==> src/rtl/explored_insert.sv <==
// Inserts a node into the explored-set RAM: scans slots from 0 for a free or matching node_id.
// Optional macro EXPLORED_UPDATE_COST_EN: a cheaper duplicate overwrites the stored node.
module explored_insert #(
  parameter int unsigned MAX_NODES = 255
) (
  input  logic         clk,
  input  logic         reset,
  input  logic         insert,
  input  logic [271:0] new_node,
  input  logic [271:0] read_node,
  output logic [8:0]   read_address,
  output logic         write_enable,
  output logic [8:0]   write_address,
  output logic [271:0] write_data,
  output logic         busy,
  output logic         inserted,
  output logic         duplicate,
  output logic         full,
  output logic         done
);

  localparam int unsigned ADDR_W   = 9;
  localparam int unsigned NODE_W   = 272;
  localparam int unsigned FIELD_W  = 16;
  localparam int unsigned ID_LSB   = 224;
  localparam int unsigned COST_LSB = 192;
  localparam logic [ADDR_W-1:0] LAST_ADDR = ADDR_W'(MAX_NODES - 1);

  typedef enum logic [2:0] {
    IDLE,
    START,
    WAIT_READ,
    READ,
    SET_ADDRESS,
    WRITE,
    DONE
  } state_t;

  state_t              state, state_d;
  logic [NODE_W-1:0]   node_q, node_d;
  logic [ADDR_W-1:0]   read_address_d, write_address_d;
  logic [NODE_W-1:0]   write_data_d;
  logic                write_enable_d, busy_d, done_d;
  logic                inserted_d, duplicate_d, full_d;

  logic [FIELD_W-1:0]  new_id, node_id, slot_id;
  logic [FIELD_W-1:0]  node_cost, slot_cost;
  logic                unused_read_bits;

  assign new_id    = new_node[ID_LSB +: FIELD_W];
  assign node_id   = node_q[ID_LSB +: FIELD_W];
  assign node_cost = node_q[COST_LSB +: FIELD_W];
  assign slot_id   = read_node[ID_LSB +: FIELD_W];
  assign slot_cost = read_node[COST_LSB +: FIELD_W];
  assign unused_read_bits = ^{read_node, node_cost, slot_cost};

  // Next state and next values of every registered output.
  always_comb begin
    state_d         = state;
    node_d          = node_q;
    read_address_d  = read_address;
    write_address_d = write_address;
    write_data_d    = write_data;
    inserted_d      = inserted;
    duplicate_d     = duplicate;
    full_d          = full;

    case (state)
      IDLE: begin
        if (insert) state_d = START;
      end
      START: begin
        node_d         = new_node;
        read_address_d = '0;
        inserted_d     = 1'b0;
        duplicate_d    = 1'b0;
        full_d         = 1'b0;
        state_d        = (new_id == '0) ? DONE : WAIT_READ;
      end
      WAIT_READ: begin
        state_d = READ;
      end
      READ: begin
        if (slot_id == node_id) begin
          duplicate_d = 1'b1;
          state_d     = DONE;
`ifdef EXPLORED_UPDATE_COST_EN
          if (node_cost < slot_cost) begin
            state_d         = WRITE;
            write_address_d = read_address;
            write_data_d    = node_q;
          end
`endif
        end else if (slot_id == '0) begin
          state_d         = WRITE;
          write_address_d = read_address;
          write_data_d    = node_q;
        end else if (read_address < LAST_ADDR) begin
          state_d = SET_ADDRESS;
        end else begin
          // Full scan drains through SET_ADDRESS with the address held at its limit.
          full_d  = 1'b1;
          state_d = SET_ADDRESS;
        end
      end
      SET_ADDRESS: begin
        if (full) begin
          state_d = DONE;
        end else begin
          read_address_d = ADDR_W'(read_address + ADDR_W'(1));
          state_d        = WAIT_READ;
        end
      end
      WRITE: begin
        inserted_d = 1'b1;
        state_d    = DONE;
      end
      DONE: begin
        state_d = IDLE;
      end
      default: begin
        state_d = IDLE;
      end
    endcase

    write_enable_d = (state_d == WRITE);
    done_d         = (state_d == DONE);
    busy_d         = (state_d != IDLE);
  end

  // State and output registers.
  always_ff @(posedge clk) begin
    if (reset) begin
      state         <= IDLE;
      node_q        <= '0;
      read_address  <= '0;
      write_address <= '0;
      write_data    <= '0;
      write_enable  <= 1'b0;
      busy          <= 1'b0;
      done          <= 1'b0;
      inserted      <= 1'b0;
      duplicate     <= 1'b0;
      full          <= 1'b0;
    end else begin
      state         <= state_d;
      node_q        <= node_d;
      read_address  <= read_address_d;
      write_address <= write_address_d;
      write_data    <= write_data_d;
      write_enable  <= write_enable_d;
      busy          <= busy_d;
      done          <= done_d;
      inserted      <= inserted_d;
      duplicate     <= duplicate_d;
      full          <= full_d;
    end
  end

endmodule

==> config.mk <==
export PLATFORM = ihp-sg13g2
export DESIGN_NAME = explored_insert
export DESIGN_NICKNAME = d
export VERILOG_FILES = /design/src/rtl/explored_insert.sv
export SDC_FILE = /design/constraint.sdc
export NUM_CORES = 1
export LEC_CHECK = 0
export BUFFER_PORTS_ARGS = -buffer_cell sg13g2_buf_2
export CAP_MARGIN = 20
export CORE_UTILIZATION = 50
export CTS_BUF_LIST = sg13g2_buf_4
export CTS_CLUSTER_DIAMETER = 60
export DETAILED_ROUTE_END_ITERATION = 12
export GPL_ROUTABILITY_DRIVEN = 0
export PLACE_DENSITY_LB_ADDON = 0.05
export REMOVE_ABC_BUFFERS = 1
export SLEW_MARGIN = 20
export SYNTH_ARGS = -nofsm -noshare
export SYNTH_HDL_FRONTEND = slang
export SYNTH_SLANG_ARGS = --single-unit
==> constraint.sdc <==
create_clock -name clk -period 3.8 [get_ports clk]
set_input_delay 0.76 -clock clk [delete_from_list [all_inputs] [get_ports clk]]
set_output_delay 0.76 -clock clk [all_outputs]
set_load 0.005 [all_outputs]
==> impl_metrics.env, run 1 <==
export IMPL_outcome="finished with violations"
export IMPL_violations="max-fanout violations"
export IMPL_path_common_cell="buf_1"
export IMPL_setup_tns_ns=0
export IMPL_n_antenna_cell=0
export IMPL_grt_max_degree=17
export IMPL_drv_fanout=1
export IMPL_dieHeight_um=343
export IMPL_yosysWarnings=1
export IMPL_slew_violations=0
export IMPL_clockRootBuffer="buf_4"
export IMPL_dieArea_um2=117000
export IMPL_vdd_drop_max_mv=4.19
export IMPL_drt_wl_total_um=113000
export IMPL_avgSynthCellArea_um2=18.1
export IMPL_clk_latency_ns=0.54
export IMPL_crit_slowest_cell="nand4_1"
export IMPL_cts_setup_buffers=0
export IMPL_syn_inst=2610
export IMPL_worstPathCellList="buf_2, nor4_1, and3_2, nand4_1, buf_4, buf_1, buf_1, buf_1, o21ai_1, a21oi_1"
export IMPL_min_period_ns=2.21
export IMPL_nets=4538
export IMPL_tightest_slew_ns=0.544
export IMPL_final_cell_mix="602 x buf_2, 571 x dfrbpq_1, 571 x tiehi"
export IMPL_required_ns=4.21
export IMPL_cts_tree="done"
export IMPL_period_share_pct=58.0
export IMPL_core_area_um2=94100
export IMPL_vias_per_cell=5.48
export IMPL_start_kind="primary input"
export IMPL_reg2reg_slack_ns=1.67
export IMPL_p_leak_nw=2510
export IMPL_cp_max_fo=8
export IMPL_io_buffers=586
export IMPL_cts_buffers=96
export IMPL_cp_arrival_ns=2.61
export IMPL_grt_pass1_wl_um=167000
export IMPL_drtIter0Drc=1043
export IMPL_drtPass1Iterations=5
export IMPL_synth_cell_types=30
export IMPL_clk_pin_slew_ns=0.05
export IMPL_reg2reg_depth=9
export IMPL_synth_top_area_share_pct=59.1
export IMPL_syn_area_um2=47300
export IMPL_worstSetupPathType="primary input to flip-flop"
export IMPL_drive_gt1_share_pct=18.0
export IMPL_finalHoldViolations=0
export IMPL_area_growth_pct=20.9
export IMPL_slew_headroom_pct=78.3
export IMPL_ys_top_cells_by_area="dfrbpq_1 59%, a21oi_1 11%, nand2_1 8.4%, o21ai_1 5.5%, nand3_1 5.4%"
export IMPL_holdBufCountCts=0
export IMPL_critical_path_max_stage_delay_ns=0.46
export IMPL_skew_ns=0.0208
export IMPL_htreeDepth=4
export IMPL_start_util_pct=50.3
export IMPL_grtUsageTotal_pct=12.2
export IMPL_fmax_mhz=453
export IMPL_finalWorstSetupSlack_ns=1.59
export IMPL_cts_resized=0
export IMPL_place_ws_ns=1.03
export IMPL_yosysTopAreaCell="dfrbpq_1"
export IMPL_hold_depth=2
export IMPL_layout_commonest_cell="buf_2"
export IMPL_nWellTaps=0
export IMPL_finalSetupViolations=0
export IMPL_ys_ff_latch=571
export IMPL_wl_per_cell_um=28.2
export IMPL_r2r_end="write_data[180]"
export IMPL_cts_sinks=571
export IMPL_chipWidth_um=343
export IMPL_hpwlAfterDp_um=92300
export IMPL_overflow=0
export IMPL_drt_antenna_violating_nets=0
export IMPL_p_per_area_nw_per_um2=199
export IMPL_rr_startpoint="state[0]"
export IMPL_holdPathEnd="write_data[175]"
export IMPL_route_detailed_drc=0
export IMPL_yosysSeqAreaShare_pct=59.1
export IMPL_cts_buffer_depth=3
export IMPL_hp_start="node_q[175]"
export IMPL_antenna_found_initial=1
export IMPL_drv_cap=0
export IMPL_num_vias=22000
export IMPL_rsz0062_at_grt="no"
export IMPL_yosys_most_used_dff="dfrbpq_1"
export IMPL_endpoint_kind="flip-flop"
export IMPL_num_rows=81
export IMPL_hp_class="flip-flop to flip-flop"
export IMPL_grt_pass1_vias=23200
export IMPL_ios=843
==> critical path: cells and delay by family <==
family,cells,cell delay [ns]
buf+inv,5,0.82
compound gates,2,0.21
simple gates,3,0.82
==> state kept, by name, indices dropped and copies added, names as in the netlist, 3 cells and up <==
register and count:
state 3, read_address 9, write_address 9, write_data 272, node_q 272
==> per-stage QoR <==
step	util, %	hold WS [ns]	total power, mW	area, um^2	cells
2_1_floorplan	-	0.269	8.82	47400	2914
3_3_place_gp	59.1	0.283	9.07	55600	3893
3_5_place_dp	59.1	0.287	9.09	55600	3893
4_1_cts	60.9	0.294	11.4	57300	4018
5_1_grt	60.9	0.276	11.7	57300	4018
6_report	60.9	0.294	11.4	57300	4018
==> cells in the mapped netlist, types with 4 or more instances <==
cell type	number
nor4_2	5
xor2_1	16
buf_2	82
nor2_1	15
buf_4	29
buf_1	81
nand3_1	284
o21ai_1	286
nand2_1	550
buf_8	47
a21oi_1	563
inv_1	5
dfrbpq_1	571
buf_16	27
xnor2_1	6
nand2b_1	6
nor4_1	9
nor3_1	9
nand4_1	4
==> routing by layer <==
layer   up-vias  track usage [%]  routed length, um
Metal2    10000             27.2              54900
Metal3      324             21.9              55900
Metal5        -                0                  0
Metal1    11600                -                  -
Metal4        0            0.126               2350
==> power by group <==
part	switching, mW	internal, mW
combinational	0.389	0.205
clock	1.44	0.990
sequential	0.0623	8.32
total	1.89	9.51
==> worst max-delay path by stage <==
stage,cells past startpoint,start,endpoint,slack (ns)
6_report,10,read_node[230],write_data[180],1.59
5_1_grt,9,state[0],write_data[271],1.47
4_1_cts,10,read_node[230],write_data[271],1.62
3_5_place_dp,10,read_node[230],write_data[180],1.03
3_3_place_gp,10,read_node[230],write_data[90],1.02
2_1_floorplan,5,read_node[230],write_address[0],-5.59
==> layout make-up <==
class	instances	area (um^2)
Inverter	6	34.5
Fill cell	5152	36800
Clock buffer	97	1410
Clock inverter	28	227
Sequential cell	571	28000
Timing Repair Buffer	979	8220
Multi-Input combinational cell	1766	15200
Tie cell	571	4140
==> kinds of logic after synthesis <==
group / after synthesis / share of synthesized area, %
buf+inv: 272 / 8.70
mux: 2 / 0.0766
compound gates: 850 / 16.3
flops: 571 / 59.1
simple gates: 892 / 15.2
xor+xnor: 22 / 0.674
other cells: 1 / 0.0153
Note: power is estimated with default switching activity, not from simulation.
==> run 2, diff against run 1 <==
--- a/config.mk
+++ b/config.mk
@@ -7,7 +7,7 @@
 export LEC_CHECK = 0
 export BUFFER_PORTS_ARGS = -buffer_cell sg13g2_buf_2
 export CAP_MARGIN = 20
-export CORE_UTILIZATION = 50
+export CORE_UTILIZATION = 48
 export CTS_BUF_LIST = sg13g2_buf_4
 export CTS_CLUSTER_DIAMETER = 60
 export DETAILED_ROUTE_END_ITERATION = 12
==> constraint.sdc (replaced) <==
create_clock -name clk -period 1.9 [get_ports clk]
set_input_delay 0.38 -clock clk [delete_from_list [all_inputs] [get_ports clk]]
set_output_delay 0.38 -clock clk [all_outputs]
set_load 0.005 [all_outputs]
==> impl_metrics.env, run 2 (synthesis gave the netlist of run 1 again) <==
export IMPL_n_antenna_cell=0
export IMPL_finalHoldViolations=0
export IMPL_required_ns=2.30
export IMPL_cp_arrival_ns=2.17
export IMPL_endpoint_kind="flip-flop"
export IMPL_route_detailed_drc=0
export IMPL_start_util_pct=48.7
export IMPL_cts_buffers=95
export IMPL_nWellTaps=0
export IMPL_drv_fanout=1
export IMPL_drtIter0Drc=1251
export IMPL_vias_per_cell=5.40
export IMPL_finalSetupViolations=0
export IMPL_top_regs="node_q (272), write_data (272)"
export IMPL_nets=4863
export IMPL_finalWorstSetupSlack_ns=0.130
export IMPL_drv_cap=0
export IMPL_dieHeight_um=349
export IMPL_antenna_found_initial=1
export IMPL_layout_commonest_cell="buf_2"
export IMPL_start_kind="flip-flop"
export IMPL_hp_class="primary input to flip-flop"
export IMPL_place_ws_ns=-0.176
export IMPL_vdd_drop_max_mv=11.3
export IMPL_grtUsageTotal_pct=12.2
export IMPL_min_period_ns=1.77
export IMPL_overflow=0
export IMPL_period_share_pct=93.1
export IMPL_drive_gt1_share_pct=19.5
export IMPL_htreeDepth=4
export IMPL_num_vias=23400
export IMPL_final_cell_mix="661 x buf_2, 571 x dfrbpq_1, 571 x tiehi"
export IMPL_tightest_slew_ns=0.307
export IMPL_ios=843
export IMPL_cts_buffer_depth=3
export IMPL_rsz0062_at_grt="no"
export IMPL_drt_wl_total_um=121000
export IMPL_violations="max-fanout violations"
export IMPL_grt_pass1_wl_um=173000
export IMPL_num_rows=82
export IMPL_finalPower_mw=23.1
export IMPL_grt_max_degree=17
export IMPL_p_leak_nw=2490
export IMPL_skew_ns=0.0207
export IMPL_core_area_um2=97200
export IMPL_hpwlAfterDp_um=94700
export IMPL_outcome="finished with violations"
export IMPL_nFillCells=4927
export IMPL_io_buffers=586
export IMPL_slew_violations=0
export IMPL_slew_headroom_pct=87.7
export IMPL_fmax_mhz=565
export IMPL_grt_pass1_vias=24000
export IMPL_drt_antenna_violating_nets=0
export IMPL_clk_latency_ns=0.53
export IMPL_cts_sinks=571
export IMPL_hold_worst_slack_ns=0.0790
export IMPL_clockRootBuffer="buf_4"
export IMPL_area_growth_pct=32.8
export IMPL_wl_per_cell_um=27.8
export IMPL_clk_pin_slew_ns=0.06
export IMPL_chipWidth_um=349
export IMPL_p_per_area_nw_per_um2=368
export IMPL_dieArea_um2=122000
export IMPL_drtPass1Iterations=5
export IMPL_worstSetupPathType="flip-flop to flip-flop"
export IMPL_cts_tree="done"
export IMPL_cp_max_fo=8
-- run 2: cell types whose count changed in the layout (fill, tap and decap cells not counted), moves of 2 or more --
cell	before	now
buf_1	375	322
buf_2	602	661
buf_4	98	122
buf_8	1	41
dlygate4sd3_1	0	255
inv_1	18	15
inv_4	10	8
-- run 2: worst paths after layout --
path	start	end	slack, ns	cells past startpoint
hold reg to reg	node_q[80]	write_data[80]	0.30	2
hold / removal	new_node[19]	node_q[19]	0.08	3
setup reg to reg	node_q[229]	write_data[21]	0.13	9
setup / recovery	node_q[229]	write_data[21]	0.13	9
-- run 2: cell type report --
type / instances / area [um^2] / area share [%]
Clock inverter: 23 / 189 / 0.300
Timing Repair Buffer: 1305 / 13900 / 22.1
Sequential cell: 571 / 28000 / 44.5
Inverter: 6 / 34.5 / 0.0548
Tie cell: 571 / 4140 / 6.59
Multi-Input combinational cell: 1766 / 15200 / 24.3
Clock buffer: 97 / 1410 / 2.24
-- run 2: routing by layer --
| metal | vias to the layer above | wire length, um | GRT usage [%] |
|---|---|---|---|
| Metal5 | - | 58 | 0 |
| Metal4 | 8 | 3520 | 0.221 |
| Metal3 | 450 | 56700 | 21.1 |
| Metal2 | 10700 | 60600 | 28.2 |
| Metal1 | 12300 | - | - |
-- run 2: through the flow --
step,cells,setup TNS [ns],cell area [um^2],util (%)
2_1_floorplan,2914,-2652.10,47400,-
3_3_place_gp,3954,0,57000,58.7
3_5_place_dp,3962,-7.31,57100,58.8
4_1_cts,4239,0,61200,63.0
5_1_grt,4339,0,62900,64.7
6_report,4339,0,62900,64.7
-- run 2: power breakdown --
part,switching (mW),internal [mW],total (mW)
clock network,2.80,1.96,4.76
logic,0.855,0.740,1.60
registers,0.127,16.6,16.8
-- run 2: critical path, cell delays in order (launching register included) --
cell	delay, ns
dfrbpq_1	0.22
xor2_1	0.14
nor4_2	0.18
and4_2	0.33
buf_8	0.14
buf_8	0.08
buf_1	0.22
buf_1	0.16
o21ai_1	0.08
a21oi_1	0.08
-- run 2: what timing repair did --
item                       in CTS  in global routing
setup buffers                   0                  2
setup endpoints to repair       0                 55
hold endpoints to repair      157                 98
gates resized for setup         0                  1
hold buffers                  157                 98
==> run 3, diff against run 2 <==
--- a/config.mk
+++ b/config.mk
@@ -8,13 +8,13 @@
 export BUFFER_PORTS_ARGS = -buffer_cell sg13g2_buf_2
 export CAP_MARGIN = 20
 export CORE_UTILIZATION = 48
-export CTS_BUF_LIST = sg13g2_buf_4
+export CTS_BUF_LIST = sg13g2_buf_8 sg13g2_buf_16
 export CTS_CLUSTER_DIAMETER = 60
 export DETAILED_ROUTE_END_ITERATION = 12
 export GPL_ROUTABILITY_DRIVEN = 0
+export MAX_ROUTING_LAYER = Metal4
 export PLACE_DENSITY_LB_ADDON = 0.05
 export REMOVE_ABC_BUFFERS = 1
-export SLEW_MARGIN = 20
 export SYNTH_ARGS = -nofsm -noshare
 export SYNTH_HDL_FRONTEND = slang
 export SYNTH_SLANG_ARGS = --single-unit
==> impl_metrics.env, run 3 (synthesis gave the netlist of run 1 again) <==
export IMPL_p_per_area_nw_per_um2=480
export IMPL_num_vias=22200
export IMPL_n_antenna_cell=0
export IMPL_clk_pin_slew_ns=0.02
export IMPL_violations="max-fanout violations"
export IMPL_multi_input_area_um2=15200
export IMPL_rsz0062_at_grt="no"
export IMPL_nets=4608
export IMPL_cp_max_fo=8
export IMPL_drtPass1Iterations=5
export IMPL_cts_buffer_depth=3
export IMPL_period_share_pct=93.2
export IMPL_grt_pass1_vias=23700
export IMPL_num_rows=82
export IMPL_core_area_um2=97200
export IMPL_required_ns=2.11
export IMPL_cts_buffers=95
export IMPL_cpLargestDelayFamily="buffers and inverters"
export IMPL_antenna_found_initial=0
export IMPL_finalSetupViolations=0
export IMPL_setup_tns_ns=0
export IMPL_skew_ns=0.00779
export IMPL_clockRootBuffer="buf_16"
export IMPL_outcome="finished with violations"
export IMPL_nFillCells=5003
export IMPL_final_area_um2=61800
export IMPL_hold_worst_slack_ns=0.214
export IMPL_place_ws_ns=-0.176
export IMPL_start_util_pct=48.7
export IMPL_htreeDepth=4
export IMPL_min_period_ns=1.77
export IMPL_cts_sinks=571
export IMPL_io_buffers=586
export IMPL_worstSetupPathType="flip-flop to flip-flop"
export IMPL_top_regs="node_q (272), write_data (272)"
export IMPL_p_leak_nw=2570
export IMPL_grtUsageTotal_pct=16.7
export IMPL_drtIter0Drc=1062
export IMPL_timing_critical_path_buf_inv=4
export IMPL_area_growth_pct=30.5
export IMPL_start_kind="flip-flop"
export IMPL_finalWorstSetupSlack_ns=0.129
export IMPL_slew_headroom_pct=87.8
export IMPL_grt_pass1_wl_um=171000
export IMPL_drv_fanout=1
export IMPL_drive_gt1_share_pct=20.7
export IMPL_hpwlAfterDp_um=94700
export IMPL_fmax_mhz=565
export IMPL_worstPathCellList="xor2_1, nor4_2, and4_2, buf_8, buf_8, buf_1, buf_2, o21ai_1, a21oi_1"
export IMPL_clk_latency_ns=0.34
export IMPL_drv_cap=0
export IMPL_nWellTaps=0
export IMPL_hp_class="primary input to flip-flop"
export IMPL_cts_tree="done"
export IMPL_route_detailed_drc=0
export IMPL_crit_slowest_cell="and4_2"
export IMPL_dieArea_um2=122000
export IMPL_tightest_slew_ns=0.305
export IMPL_drt_antenna_violating_nets=0
export IMPL_vdd_drop_max_mv=17.8
export IMPL_chipWidth_um=349
export IMPL_critical_path_max_stage_delay_ns=0.34
export IMPL_grt_max_degree=17
export IMPL_slew_violations=0
export IMPL_post_dp_cell_area_um2=57100
export IMPL_drt_wl_total_um=116000
export IMPL_dieHeight_um=349
export IMPL_vias_per_cell=5.44
export IMPL_path_common_cell="buf_8"
export IMPL_cp_arrival_ns=1.98
export IMPL_overflow=0
export IMPL_endpoint_kind="flip-flop"
export IMPL_layout_commonest_cell="buf_2"
export IMPL_finalHoldViolations=0
export IMPL_final_cell_mix="661 x buf_2, 571 x dfrbpq_1, 571 x tiehi"
export IMPL_ios=843
export IMPL_regArea_um2=28000
export IMPL_wl_per_cell_um=28.3
-- run 3: changes by cell type in the layout (fill, tap and decap cells not counted) --
cell,delta
dlygate4sd3_1,-255
inv_4,-5
inv_8,-1
buf_4,-97
buf_16,+99
buf_8,+4
-- run 3: worst reg2reg max path, stage delays in order, from the launching register on --
cell	delay, ns
dfrbpq_1	0.20
xor2_1	0.13
nor4_2	0.20
and4_2	0.34
buf_8	0.15
buf_8	0.08
buf_1	0.22
buf_2	0.17
o21ai_1	0.08
a21oi_1	0.08
-- run 3: final timing paths --
check | from | endpoint | slack, ns | depth (start not counted)
min | new_node[66] | node_q[66] | 0.21 | 3
min reg2reg | node_q[80] | write_data[80] | 0.29 | 2
max reg2reg | node_q[230] | write_data[162] | 0.13 | 9
max | node_q[230] | write_data[162] | 0.13 | 9
-- run 3: layout make-up --
type | count | area share, %
flip-flops and latches | 571 | 45.3
clock buffers | 103 | 7.42
clock inverters | 17 | 0.188
repair buffers | 1050 | 15.7
multi-input cells | 1766 | 24.7
tie cells | 571 | 6.70
inverters | 6 | 0.0558
-- run 3: stage by stage --
step	cells	utilization, %	power [mW]
2_1_floorplan	2914	-	17.6
3_3_place_gp	3954	58.7	18.2
3_5_place_dp	3962	58.8	18.3
4_1_cts	4082	63.6	29.7
5_1_grt	4084	63.6	30.4
6_report	4084	63.6	29.7
-- run 3: power by group --
group	switching [mW]	internal (mW)
clock network	3.77	7.75
registers	0.127	16.8
logic	0.795	0.460
total	4.69	25.0
-- run 3: layer usage --
metal / vias up / track usage [%] / wire (um)
Metal5: - / - / 0
Metal4: 0 / 0.128 / 2110
Metal3: 321 / 21.1 / 55800
Metal2: 10100 / 27.6 / 57800
Metal1: 11800 / - / -
-- run 3: timing repair --
item,in CTS,in global routing
gates resized for setup,0,1
setup buffers,0,2
hold buffers,0,0
setup endpoints to repair,0,52
